### src/rtl/counter_arbiter_if.sv
// Bundle between the burst requesters, the 4-bit mode counter and counter_arbiter.
// The arbiter connects through the slave modport. The environment (requesters plus counter)
// connects through the master modport.
interface counter_arbiter_if #(
  parameter int unsigned LEN_W = 4,
  parameter int unsigned RCO_W = 4
) ();

  // Requester 0 command
  logic             req0;
  logic [1:0]       mode0;
  logic [3:0]       d0;
  logic [LEN_W-1:0] len0;

  // Requester 1 command
  logic             req1;
  logic [1:0]       mode1;
  logic [3:0]       d1;
  logic [LEN_W-1:0] len1;

  // Grant / completion status
  logic             gnt0;
  logic             gnt1;
  logic             done0;
  logic             done1;
  logic             aborted;
  logic [RCO_W-1:0] rco_cnt;
  logic             busy;

  // Shared counter controls and observed counter signals
  logic             enable_;
  logic [1:0]       mode_;
  logic [3:0]       D_;
  logic             rco_;
  logic             load_;

  modport master (
    output req0, mode0, d0, len0,
    output req1, mode1, d1, len1,
    output rco_, load_,
    input  gnt0, gnt1, done0, done1, aborted, rco_cnt, busy,
    input  enable_, mode_, D_
  );

  modport slave (
    input  req0, mode0, d0, len0,
    input  req1, mode1, d1, len1,
    input  rco_, load_,
    output gnt0, gnt1, done0, done1, aborted, rco_cnt, busy,
    output enable_, mode_, D_
  );

endinterface

### src/rtl/counter_arbiter.sv
// Two-requester burst arbiter for the shared 4-bit mode counter.
// A winning requester's mode, load value and length are latched in IDLE. The counter is then
// set up for one cycle and enabled for the burst length. Completion is reported with a done
// pulse, and an aborted flag if the requester dropped req mid-burst.
// Optional build macro COUNTER_ARB_FIXED_PRIO_EN: requester 0 always wins contention.
// When it is undefined (the default), contention is resolved round-robin.
module counter_arbiter #(
  parameter int unsigned LEN_W = 4,
  parameter int unsigned RCO_W = 4
) (
  input logic              clk,
  input logic              reset,
  counter_arbiter_if.slave bus
);

  localparam logic [1:0] IDLE  = 2'd0;
  localparam logic [1:0] SETUP = 2'd1;
  localparam logic [1:0] RUN   = 2'd2;
  localparam logic [1:0] DONE  = 2'd3;

  localparam logic [LEN_W-1:0] LEN_ONE = LEN_W'(1);
  localparam logic [RCO_W-1:0] RCO_ONE = RCO_W'(1);
  localparam logic [RCO_W-1:0] RCO_MAX = {RCO_W{1'b1}};

  logic [1:0]       state_q, state_d;
  logic             sel_q, sel_d;                  // requester owning the current burst
  logic             last_served_q, last_served_d;
  logic [1:0]       mode_q, mode_d;                // drives mode_ directly
  logic [3:0]       data_q, data_d;                // drives D_ directly
  logic [LEN_W-1:0] remaining_q, remaining_d;
  logic [RCO_W-1:0] rco_cnt_q, rco_cnt_d;
  logic             aborted_q, aborted_d;

  logic             pick_valid;
  logic             pick;
  logic [1:0]       pick_mode;
  logic [3:0]       pick_data;
  logic [LEN_W-1:0] pick_len_raw;
  logic [LEN_W-1:0] pick_len;
  logic             granted_req;
  logic             owns_counter;

  // load_ is observed by the environment only; the FSM never needs it.
  logic unused_sig;
  assign unused_sig = ^{bus.load_, last_served_q};

  // Choose which requester wins the next contest in IDLE.
  always_comb begin
    pick_valid = bus.req0 | bus.req1;
    pick       = 1'b0;
    if (bus.req0 && bus.req1) begin
`ifdef COUNTER_ARB_FIXED_PRIO_EN
      pick = 1'b0;
`else
      pick = ~last_served_q;
`endif
    end else if (bus.req1) begin
      pick = 1'b1;
    end
  end

  // Mux the winning requester's command; a zero length runs as a single cycle.
  always_comb begin
    pick_mode    = pick ? bus.mode1 : bus.mode0;
    pick_data    = pick ? bus.d1    : bus.d0;
    pick_len_raw = pick ? bus.len1  : bus.len0;
    pick_len     = (pick_len_raw == '0) ? LEN_ONE : pick_len_raw;
  end

  // Next-state logic for the burst FSM and its datapath.
  always_comb begin
    state_d       = state_q;
    sel_d         = sel_q;
    last_served_d = last_served_q;
    mode_d        = mode_q;
    data_d        = data_q;
    remaining_d   = remaining_q;
    rco_cnt_d     = rco_cnt_q;
    aborted_d     = aborted_q;
    granted_req   = sel_q ? bus.req1 : bus.req0;

    unique case (state_q)
      IDLE: begin
        if (pick_valid) begin
          // The command is captured here. Later changes on the request inputs are ignored.
          sel_d       = pick;
          mode_d      = pick_mode;
          data_d      = pick_data;
          remaining_d = pick_len;
          rco_cnt_d   = '0;
          aborted_d   = 1'b0;
          state_d     = SETUP;
        end
      end
      SETUP: begin
        state_d = RUN;
      end
      RUN: begin
        remaining_d = remaining_q - LEN_ONE;
        if (bus.rco_ && (rco_cnt_q != RCO_MAX)) begin
          rco_cnt_d = rco_cnt_q + RCO_ONE;
        end
        // A dropped request ends the burst early even on its final cycle.
        if (!granted_req) begin
          aborted_d = 1'b1;
          state_d   = DONE;
        end else if (remaining_q == LEN_ONE) begin
          state_d = DONE;
        end
      end
      DONE: begin
        last_served_d = sel_q;
        state_d       = IDLE;
      end
      default: begin
        state_d = IDLE;
      end
    endcase
  end

  // State and datapath registers; reset drops any burst in flight without a done pulse.
  always_ff @(posedge clk or posedge reset) begin
    if (reset) begin
      state_q       <= IDLE;
      sel_q         <= 1'b0;
      last_served_q <= 1'b1;
      mode_q        <= 2'b00;
      data_q        <= 4'h0;
      remaining_q   <= '0;
      rco_cnt_q     <= '0;
      aborted_q     <= 1'b0;
    end else begin
      state_q       <= state_d;
      sel_q         <= sel_d;
      last_served_q <= last_served_d;
      mode_q        <= mode_d;
      data_q        <= data_d;
      remaining_q   <= remaining_d;
      rco_cnt_q     <= rco_cnt_d;
      aborted_q     <= aborted_d;
    end
  end

  // Outputs are decoded from registered state only, so there is no input-to-output path.
  assign owns_counter = (state_q == SETUP) || (state_q == RUN);
  assign bus.gnt0     = owns_counter & ~sel_q;
  assign bus.gnt1     = owns_counter &  sel_q;
  assign bus.done0    = (state_q == DONE) & ~sel_q;
  assign bus.done1    = (state_q == DONE) &  sel_q;
  assign bus.aborted  = (state_q == DONE) & aborted_q;
  assign bus.rco_cnt  = rco_cnt_q;
  assign bus.busy     = (state_q != IDLE);
  assign bus.enable_  = (state_q == RUN);
  assign bus.mode_    = mode_q;
  assign bus.D_       = data_q;

  // Grants never overlap and only one requester completes per cycle.
  a_gnt_excl: assert property (@(posedge clk) disable iff (reset) !(bus.gnt0 && bus.gnt1));
  a_done_excl: assert property (@(posedge clk) disable iff (reset) !(bus.done0 && bus.done1));
  // The counter is only enabled while someone holds a grant.
  a_en_gnt: assert property (@(posedge clk) disable iff (reset)
                             bus.enable_ |-> (bus.gnt0 || bus.gnt1));

endmodule

### src/flat_wrapper.sv
// flat-port wrapper written by rule: the top's interface ports become plain ports
module counter_arbiter_flat 
#(
  parameter int unsigned LEN_W = 4,
  parameter int unsigned RCO_W = 4
)
  (clk, reset, bus_req0, bus_mode0, bus_d0, bus_len0, bus_req1, bus_mode1, bus_d1, bus_len1, bus_rco_, bus_load_, bus_gnt0, bus_gnt1, bus_done0, bus_done1, bus_aborted, bus_rco_cnt, bus_busy, bus_enable_, bus_mode_, bus_D_);
  counter_arbiter_if #(.LEN_W(LEN_W), .RCO_W(RCO_W)) bus_i ();
  input logic clk;
  input logic reset;
  input wire logic [$bits(bus_i.req0)-1:0] bus_req0;
  input wire logic [$bits(bus_i.mode0)-1:0] bus_mode0;
  input wire logic [$bits(bus_i.d0)-1:0] bus_d0;
  input wire logic [$bits(bus_i.len0)-1:0] bus_len0;
  input wire logic [$bits(bus_i.req1)-1:0] bus_req1;
  input wire logic [$bits(bus_i.mode1)-1:0] bus_mode1;
  input wire logic [$bits(bus_i.d1)-1:0] bus_d1;
  input wire logic [$bits(bus_i.len1)-1:0] bus_len1;
  input wire logic [$bits(bus_i.rco_)-1:0] bus_rco_;
  input wire logic [$bits(bus_i.load_)-1:0] bus_load_;
  output wire logic [$bits(bus_i.gnt0)-1:0] bus_gnt0;
  output wire logic [$bits(bus_i.gnt1)-1:0] bus_gnt1;
  output wire logic [$bits(bus_i.done0)-1:0] bus_done0;
  output wire logic [$bits(bus_i.done1)-1:0] bus_done1;
  output wire logic [$bits(bus_i.aborted)-1:0] bus_aborted;
  output wire logic [$bits(bus_i.rco_cnt)-1:0] bus_rco_cnt;
  output wire logic [$bits(bus_i.busy)-1:0] bus_busy;
  output wire logic [$bits(bus_i.enable_)-1:0] bus_enable_;
  output wire logic [$bits(bus_i.mode_)-1:0] bus_mode_;
  output wire logic [$bits(bus_i.D_)-1:0] bus_D_;
  assign bus_i.req0 = bus_req0;
  assign bus_i.mode0 = bus_mode0;
  assign bus_i.d0 = bus_d0;
  assign bus_i.len0 = bus_len0;
  assign bus_i.req1 = bus_req1;
  assign bus_i.mode1 = bus_mode1;
  assign bus_i.d1 = bus_d1;
  assign bus_i.len1 = bus_len1;
  assign bus_i.rco_ = bus_rco_;
  assign bus_i.load_ = bus_load_;
  assign bus_gnt0 = bus_i.gnt0;
  assign bus_gnt1 = bus_i.gnt1;
  assign bus_done0 = bus_i.done0;
  assign bus_done1 = bus_i.done1;
  assign bus_aborted = bus_i.aborted;
  assign bus_rco_cnt = bus_i.rco_cnt;
  assign bus_busy = bus_i.busy;
  assign bus_enable_ = bus_i.enable_;
  assign bus_mode_ = bus_i.mode_;
  assign bus_D_ = bus_i.D_;
  counter_arbiter #(.LEN_W(LEN_W), .RCO_W(RCO_W)) u_core (.clk(clk), .reset(reset), .bus(bus_i));
endmodule
### config.mk
export PLATFORM = asap7
export DESIGN_NAME = counter_arbiter_flat
export DESIGN_NICKNAME = d
export VERILOG_FILES = /design/src/rtl/counter_arbiter_if.sv /design/src/rtl/counter_arbiter.sv /design/src/flat_wrapper.sv
export SDC_FILE = /design/constraint.sdc
export NUM_CORES = 1
export LEC_CHECK = 0
export BUFFER_PORTS_ARGS = -buffer_cell BUFx2_ASAP7_75t_R
export CAP_MARGIN = 10
export CELL_PAD_IN_SITES_DETAIL_PLACEMENT = 0
export CELL_PAD_IN_SITES_GLOBAL_PLACEMENT = 1
export CORE_ASPECT_RATIO = 0.8
export CORE_MARGIN = 2
export CORE_UTILIZATION = 39
export CORNER = BC
export DETAILED_ROUTE_END_ITERATION = 12
export GPL_ROUTABILITY_DRIVEN = 0
export PLACE_DENSITY_LB_ADDON = 0.1
export SLEW_MARGIN = 0
export SYNTH_ARGS = -nofsm -noshare
export SYNTH_HDL_FRONTEND = slang
export SYNTH_SLANG_ARGS = --single-unit
### constraint.sdc
# times in ps, capacitances in fF
create_clock -name clk -period 250 [get_ports clk]
set_clock_uncertainty 20 [all_clocks]
set_input_delay 37.5 -clock clk [delete_from_list [all_inputs] [get_ports clk]]
set_output_delay 37.5 -clock clk [all_outputs]
set_load 10 [all_outputs]
==> flow_metrics.tcl, run 1 <==
set metrics [dict create \
    yosys-top-cells-area "DFFASRHQNx1, AOI21x1, OA211x2" \
    die_area_um2 113 \
    die_w_um 11.4 \
    antenna-diode-count 0 \
    drt_iter0_markers 27 \
    drive_gt1_share_pct 38.5 \
    grt_max_degree 20 \
    io_buffers 41 \
    drv_slew 0 \
    endpoint_kind "output port" \
    synth_top_cell_area_share_pct 42.0 \
    path_max_fanout 6 \
    htree_levels 1 \
    vias 1419 \
    worstMarginPinSlew_ps 119 \
    hold_path_depth 4 \
    fin_crit_ps 235 \
    p_total_uw 871 \
    finalSetupTns_ps 0 \
    clock-root-buffer "BUFx2" \
    grt_pass1_vias 1329 \
    ys.flop_type "DFFASRHQNx1" \
    syn_area_um2 17.2 \
    grt_usage_pct 4.38 \
    leakagePower_uw 0.0107 \
    hp-start "bus_d1[3]" \
    syn2layout_area_growth_pct 32.0 \
    slew_headroom_pct 62.7 \
    setup_viol 0 \
    dr.pass1.iters 4 \
    initial_core_util_pct 41.2 \
    yosysSeqAreaShare_pct 42.0 \
    dr_wl_m3_um 177 \
    clkSinkCount 19 \
    max-clock-path-buffers 2 \
    r2r_cells 5 \
    ios 43 \
    async_flop_share_pct 100 \
    dp_slack_ps 38.2 \
    crit_type "reg -> out" \
    p_per_area_nw_per_um2 38400 \
    wl_per_cell_um 1.74 \
    min_to "u_core.bus.D_[3]$_DFFE_PP0P_" \
    path_clk_slew_ps 27 \
    vias_per_cell 6.06 \
    final_antenna_net_count 0 \
    ys_warn_count 1 \
    wl_m2_um 161 \
    synthCells 128 \
    hold_violations 0 \
    required_ps 193 \
    die_h_um 9.93 \
    grt_pass1_wl_um 647 \
    final_cell_area_um2 22.7 \
    reg2reg_to "u_core.bus.D_[3]$_DFFE_PP0P_" \
    drv_cap 0 \
    synth_area_per_cell_um2 0.134 \
    num_rows 21 \
    finalCritPeriodShare_pct 94.1 \
    wirelength_um 408 \
    grt_setup_unrepaired "false" \
    setup_slack_ps 14.8 \
    worstSetupStartpointType "flop" \
    nets 219 \
    synth-seq-cells 19 \
    synth_cell_types 28 \
    r2r_start "u_core.state_q[1]$_DFFE_PP0P_" \
    critPathArrivalTime_ps 178 \
    cts_tree "done" \
    cts_made_buffers 3 \
    clk_latency_ps 35 \
    r2r_slack_ps 35 \
    gr-total-overflow 0 \
    detailed_place_hpwl_um 328 \
    status "completed" \
    hp-class "in -> reg" \
    wl_m4_um 43 \
    place_area_um2 21.7 \
    coreArea_um2 41.6 \
    yosys.area.top_type "DFFASRHQNx1" \
    drc 0 \
    max-vdd-ir-drop_mv 9.20 \
    max_freq_mhz 4250 \
]
[metrics by stage]
| stage | cells | hold WS, ps | utilization, % |
|---|---|---|---|
| after global routing | 234 | 4.99 | 54.4 |
| after global placement | 225 | 19.2 | 52.2 |
| after detailed placement | 225 | 19.4 | 52.2 |
| after floorplan | 146 | 18.0 | - |
| final | 234 | 6.25 | 54.4 |
| after CTS | 229 | 0.0798 | 53.3 |
[timing repair]
item,CTS,global route
endpoints found under the setup margin,0,3
hold buffers,0,1
resized for setup,0,0
setup buffers,0,4
endpoints found under the hold margin,0,1
[final cells by class]
class,instances,area (µm²)
Tap cell,42,1.22
Timing Repair Buffer,47,3.56
Fill cell,277,19.0
Clock buffer,4,0.452
Tie cell,19,0.831
Sequential cell,19,7.20
Multi-Input combinational cell,78,8.24
Inverter,25,1.15
[logic make-up after synthesis]
| kind of cell | count (synthesis) | share of synthesized area (%) |
|---|---|---|
| compound gates | 44 | 29.3 |
| simple gates | 33 | 17.8 |
| buf+inv | 30 | 9.77 |
| flops | 19 | 42.0 |
| xor+xnor | 1 | 0.935 |
| other cells | 1 | 0.255 |
[worst max path at each step]
stage / from / endpoint / slack (ps) / cells past startpoint
floorplan: u_core.last_served_q$_DFFE_PP1P_ / u_core.bus.D_[0]$_DFFE_PP0P_ / 59 / 5
global placement: u_core.state_q[1]$_DFFE_PP0P_ / u_core.bus.mode_[0]$_DFFE_PP0P_ / 41 / 5
detailed placement: u_core.state_q[1]$_DFFE_PP0P_ / u_core.bus.mode_[0]$_DFFE_PP0P_ / 38 / 5
CTS: u_core.state_q[0]$_DFFE_PP0P_ / bus_gnt1 / 2 / 3
global route: u_core.state_q[1]$_DFFE_PP0P_ / bus_gnt1 / 10 / 3
finish: u_core.state_q[1]$_DFFE_PP0P_ / bus_gnt1 / 15 / 3
[flip-flops by register name (all words and copies together) (netlist names)]
register / flops
u_core.bus.D_: 4
u_core.bus.rco_cnt: 4
u_core.remaining_q: 4
u_core.bus.mode_: 2
u_core.state_q: 2
u_core.aborted_q: 1
u_core.last_served_q: 1
u_core.sel_q: 1
[cells in the final DEF, fill, tap and decap left out]
cell type    count
AND3x1           3
OAI22x1          1
AOI221x1         1
AO32x1           2
OR5x1            1
OR3x1            4
NAND2x2          1
NOR2x1           6
TIEHIx1         19
OA211x2         10
INVx2            1
AOI211x1         2
AND4x1           3
INVx4            1
NAND2x1          8
BUFx12           1
OR2x2            1
BUFx3            4
AND2x2           5
AND5x1           1
INVx1           23
OAI21x1          2
AOI21x1         13
AO21x1          10
BUFx2           45
XOR2x2           1
OA21x2           3
BUFx6f           1
DFFASRHQNx1     19
[critical path, stage by stage (launching register included)]
cell and delay, ps:
DFFASRHQNx1 65, XOR2x2 36, AND2x2 15, BUFx2 25
[Yosys cell counts (2+ instances only)]
cell type	number
OAI21x1	2
AO21x1	10
OR3x1	4
BUFx2	2
NOR2x1	6
DFFASRHQNx1	19
AO32x1	2
AND3x1	3
AND4x1	3
INVx1	23
AOI211x1	2
AOI21x1	13
OA21x2	3
BUFx6f	2
NAND2x1	8
OA211x2	10
AND2x2	5
[power by group]
| part | internal [µW] | leakage (µW) | switching (µW) |
|---|---|---|---|
| combinational | 197 | 0.00811 | 344 |
| sequential | 188 | 0.00221 | 59.6 |
| clock | 43.3 | 0.000359 | 38.3 |
[layer usage]
layer / vias to the layer above / GRT usage, % / share of wire [%]
M4: 27 / 3.03 / 11
M3: 95 / 7.87 / 43
M1: 543 / - / -
M5: 2 / 1.78 / 6.4
M7: - / 0 / 0
M6: 0 / 0 / 0
M2: 752 / 8.94 / 39
(Power assumes the default switching activity.)
==> run 2, diff against run 1 <==
==> constraint.sdc (replaced) <==
# times in ps, capacitances in fF
create_clock -name clk -period 250 [get_ports clk]
set_clock_uncertainty 20 [all_clocks]
set_input_delay 75 -clock clk [delete_from_list [all_inputs] [get_ports clk]]
set_output_delay 75 -clock clk [all_outputs]
set_load 10 [all_outputs]
==> run 2 against run 1 <==
The flow now finishes with violations (negative setup slack). Combinational power is 13% higher. Global-route usage up 0.10 points. First-iteration DRC count rose by 44%. Via count grew 2.5%. Utilization grew 2.6 points. Largest cell class unchanged. Critical path depth did not move. Critical endpoint unchanged.
==> flow_metrics.tcl, run 2 (synthesized netlist as in run 1, its figures left out) <==
set metrics [dict create \
    cts_tree "done" \
    final_common_cell "BUFx2" \
    status "finished, violations left" \
    fin_util_pct 57.0 \
    worstSetupStartpointType "flop" \
    endpoint_kind "output port" \
    antenna-diode-count 0 \
    critPathArrivalTime_ps 160 \
    num_rows 21 \
    use_m3_pct 8.14 \
    clk_latency_ps 35 \
    grt_pass1_vias 1393 \
    max-clock-path-buffers 2 \
    vias_per_cell 6.06 \
    htree_levels 1 \
    nets 225 \
    setup_slack_ps -5.42 \
    drt_iter0_markers 39 \
    grt_setup_unrepaired "true" \
    gr-total-overflow 0 \
    grtUsagem4_pct 2.38 \
    fin_crit_ps 255 \
    drive_gt1_share_pct 40.4 \
    worstMarginPinSlew_ps 65.0 \
    coreArea_um2 41.6 \
    max-vdd-ir-drop_mv 10.3 \
    die_h_um 9.93 \
    leakagePower_uw 0.0119 \
    crit_type "reg -> out" \
    ctsHoldBuffers 0 \
    wl_per_cell_um 1.74 \
    violations "negative setup slack" \
    use_m2_pct 9.53 \
    path_max_fanout 5 \
    finalCritPeriodShare_pct 102 \
    dr.pass1.iters 2 \
    setup_viol 3 \
    busiest_layer "M2" \
    drc 0 \
    drv_slew 0 \
    ios 43 \
    final_antenna_net_count 0 \
    cts_made_buffers 3 \
    p_total_uw 917 \
    slew_headroom_pct 79.7 \
    path_clk_slew_ps 28 \
    die_w_um 11.4 \
    vias 1455 \
    detailed_place_hpwl_um 343 \
    grt_pass1_wl_um 672 \
    grt_usage_pct 4.49 \
    clock-root-buffer "BUFx2" \
    fill_cells 256 \
    required_ps 155 \
    hp-class "reg -> reg" \
    drv_cap 0 \
    clkSinkCount 19 \
    grt_max_degree 13 \
    io_buffers 41 \
    max_freq_mhz 3920 \
    wirelength_um 417 \
    p_per_area_nw_per_um2 38600 \
    hold_violations 0 \
    die_area_um2 113 \
    initial_core_util_pct 41.2 \
    final_cell_mix "BUFx2, INVx1, DFFASRHQNx1, TIEHIx1, AOI21x1" \
    syn2layout_area_growth_pct 38.3 \
]
[run 2: changes by cell type in the layout (fill, tap and decap cells not counted)]
cell | previous run | this run
BUFx6f | 1 | 7
BUFx3 | 4 | 10
BUFx12f | 0 | 1
BUFx2 | 45 | 38
INVx5 | 0 | 1
BUFx12 | 1 | 0
AND2x2 | 5 | 4
AND2x4 | 0 | 1
[run 2: worst paths after layout]
kind | from | to | slack (ps) | cells past startpoint
max in group asynchronous | reset | u_core.bus.rco_cnt[2]$_DFFE_PP0P_ | 134 | 3
min in group asynchronous | reset | u_core.aborted_q$_DFFE_PP0P_ | 29 | 2
worst max-delay path | u_core.state_q[1]$_DFFE_PP0P_ | bus_gnt1 | -5 | 3
worst max register to register | u_core.state_q[1]$_DFFE_PP0P_ | u_core.remaining_q[1]$_DFFE_PP0P_ | 23 | 8
worst min register to register | u_core.bus.D_[1]$_DFFE_PP0P_ | u_core.bus.D_[1]$_DFFE_PP0P_ | 20 | 1
worst min-delay path | u_core.bus.D_[1]$_DFFE_PP0P_ | u_core.bus.D_[1]$_DFFE_PP0P_ | 20 | 1
[run 2: area by class of cell]
| cell class | count | area [µm²] | share of cell area (%) |
|---|---|---|---|
| timing repair buffer | 53 | 4.71 | 19.8 |
| multi-input combinational | 78 | 8.30 | 35.0 |
| clock buffer | 3 | 0.219 | 0.921 |
| clock inverter | 1 | 0.0875 | 0.369 |
| tie | 19 | 0.831 | 3.50 |
| tap | 42 | 1.22 | 5.16 |
| sequential | 19 | 7.20 | 30.3 |
| inverter | 25 | 1.17 | 4.91 |
[run 2: metal layers]
layer | wire length (µm) | vias to the layer above
M1 | - | 555
M2 | 161 | 776
M3 | 184 | 95
M4 | 43 | 29
M5 | 28 | 0
M6 | 0 | 0
M7 | 0 | -
[run 2: through the flow]
stage                     setup WS [ps]  TNS, ps  hold slack, ps  cell area, µm²  instances
final                             -5.42    -13.2            19.9            23.7        240
after global routing              -9.56    -31.1            20.9            23.7        240
after CTS                         -4.90    -12.9            20.2            23.2        237
after detailed placement           22.9        0            19.5            22.3        231
after global placement             23.4        0            19.2            22.3        231
after floorplan                    26.8        0            18.0            17.9        146
[run 2: power by group]
part           switching (µW)  internal [µW]  total [µW]
logic                     358            251         610
registers                59.0            188         247
clock network            40.8           19.1        59.9
[run 2: timing repair]
action,in CTS,in global routing
setup buffers,2,3
endpoints found under the setup margin,6,6
pin swaps,2,0
resized for setup,16,6
[run 2: worst max-delay path, stage by stage (launching register included)]
cell	delay, ps
DFFASRHQNx1	59
XOR2x2	32
AND2x2	16
BUFx6f	16
==> run 3, diff against run 2 <==
--- a/config.mk
+++ b/config.mk
@@ -11,11 +11,12 @@
 export CELL_PAD_IN_SITES_GLOBAL_PLACEMENT = 1
 export CORE_ASPECT_RATIO = 0.8
 export CORE_MARGIN = 2
-export CORE_UTILIZATION = 39
+export CORE_UTILIZATION = 36
 export CORNER = BC
 export DETAILED_ROUTE_END_ITERATION = 12
 export GPL_ROUTABILITY_DRIVEN = 0
 export PLACE_DENSITY_LB_ADDON = 0.1
+export REMOVE_ABC_BUFFERS = 1
 export SLEW_MARGIN = 0
 export SYNTH_ARGS = -nofsm -noshare
 export SYNTH_HDL_FRONTEND = slang
==> constraint.sdc (replaced) <==
# times in ps, capacitances in fF
create_clock -name clk -period 210 [get_ports clk]
set_clock_uncertainty 20 [all_clocks]
set_input_delay 63 -clock clk [delete_from_list [all_inputs] [get_ports clk]]
set_output_delay 63 -clock clk [all_outputs]
set_load 10 [all_outputs]
==> run 3 against run 2 <==
Critical path type unchanged. Final area is 5.3% higher. Largest cell class unchanged. Critical path depth is the same. Power up 24%. The run still ends with negative setup slack unresolved. Sequential cell count did not move.
==> flow_metrics.tcl, run 3 (synthesized netlist as in run 1, its figures left out) <==
set metrics [dict create \
    detailed_place_hpwl_um 354 \
    drv_slew 0 \
    die_area_um2 119 \
    die_h_um 10.2 \
    worstSetupStartpointType "flop" \
    final_cells 253 \
    status "finished, violations left" \
    hp-class "in -> async" \
    fin_util_pct 55.3 \
    nets 236 \
    dp.cells 241 \
    path_max_fanout 4 \
    antenna-diode-count 0 \
    gr-total-overflow 0 \
    clkSinkCount 19 \
    coreArea_um2 45.2 \
    required_ps 127 \
    wirelength_um 416 \
    leakagePower_uw 0.0133 \
    grt_usage_pct 4.39 \
    final_antenna_net_count 0 \
    clock-root-buffer "BUFx2" \
    hold_violations 0 \
    endpoint_kind "output port" \
    cts_tree "done" \
    p_per_area_nw_per_um2 45300 \
    drt_iter0_markers 22 \
    setup_slack_ps -29.4 \
    die_w_um 11.7 \
    cts_made_buffers 3 \
    grt_max_degree 13 \
    wl_per_cell_um 1.64 \
    initial_core_util_pct 37.9 \
    max-vdd-ir-drop_mv 14.0 \
    violations "negative setup slack" \
    grt_pass1_vias 1360 \
    wl_m2_um 156 \
    critPathArrivalTime_ps 156 \
    path_clk_slew_ps 24 \
    drv_cap 0 \
    num_rows 22 \
    crit_type "reg -> out" \
    wl_m4_um 47 \
    final_common_cell "BUFx2" \
    io_buffers 41 \
    dr.pass1.iters 2 \
    ctsHoldBuffers 0 \
    ios 43 \
    max_freq_mhz 4180 \
    grt_pass1_wl_um 660 \
    slew_headroom_pct 83.2 \
    dp_slack_ps -1.66 \
    vias 1472 \
    r2r_slack_ps 7 \
    htree_levels 1 \
    syn2layout_area_growth_pct 45.6 \
    max-clock-path-buffers 2 \
    fill_cells 271 \
    clk_latency_ps 34 \
    vias_per_cell 5.82 \
    worstMarginPinSlew_ps 53.8 \
    dr_wl_m3_um 189 \
    setup_viol 7 \
    drc 0 \
    fin_crit_ps 239 \
    grt_setup_unrepaired "true" \
    final_cell_mix "BUFx2, INVx1, BUFx3, DFFASRHQNx1, TIEHIx1" \
    drive_gt1_share_pct 44.5 \
    finalCritPeriodShare_pct 114 \
]
==> run 3: metal layers <==
metal	share of wire (%)	up-vias	GRT usage [%]
M7	0	-	0
M6	0	0	0
M5	5.3	0	1.60
M4	11	30	3.26
M3	45	74	8.08
M2	38	791	8.67
M1	-	577	-
==> run 3: metrics by stage <==
step	total power, µW	hold WS (ps)	TNS [ps]	cell area (µm²)
after floorplan	797	18.0	-38.6	17.4
after global placement	970	19.0	-1.24	23.2
after detailed placement	974	19.3	-1.66	23.2
after CTS	1130	15.8	-159	24.8
after global routing	1170	15.5	-190	25.0
final	1130	16.0	-157	25.0
==> run 3: final timing paths <==
kind / depth (start not counted) / to / from
max: 3 / bus_gnt0 / u_core.state_q[0]$_DFFE_PP0P_
min: 2 / u_core.bus.mode_[1]$_DFFE_PP0P_ / reset
max reg2reg: 6 / u_core.bus.rco_cnt[2]$_DFFE_PP0P_ / u_core.state_q[0]$_DFFE_PP0P_
min reg2reg: 1 / u_core.bus.D_[0]$_DFFE_PP0P_ / u_core.bus.D_[0]$_DFFE_PP0P_
max in group asynchronous: 3 / u_core.aborted_q$_DFFE_PP0P_ / reset
min in group clk: 1 / u_core.bus.D_[0]$_DFFE_PP0P_ / u_core.bus.D_[0]$_DFFE_PP0P_
==> run 3: report_power, final <==
| group | switching, µW | internal [µW] | total, µW |
|---|---|---|---|
| sequential | 61.6 | 224 | 285 |
| clock | 42.7 | 25.5 | 68.2 |
| combinational | 444 | 336 | 780 |
| total | 548 | 585 | 1130 |
==> run 3: cell type report <==
cell class	count	area (µm²)	area share [%]
inverters	25	1.15	4.61
clock buffers	4	0.292	1.17
flip-flops and latches	19	7.20	28.8
repair buffers	64	5.86	23.5
multi-input cells	78	8.37	33.5
well taps	44	1.28	5.13
tie cells	19	0.831	3.33
==> run 3: critical path, stage by stage, from the launching register on <==
cell         delay, ps
DFFASRHQNx1         55
XOR2x2              33
AND2x2              17
BUFx6f              16
==> run 3: timing repair <==
| item | 4_1_cts | 5_1_grt |
|---|---|---|
| cloned | 0 | 0 |
| endpoints found under the setup margin | 11 | 9 |
| resized for setup | 25 | 1 |
| pin swaps | 2 | 1 |
| setup buffers | 6 | 2 |
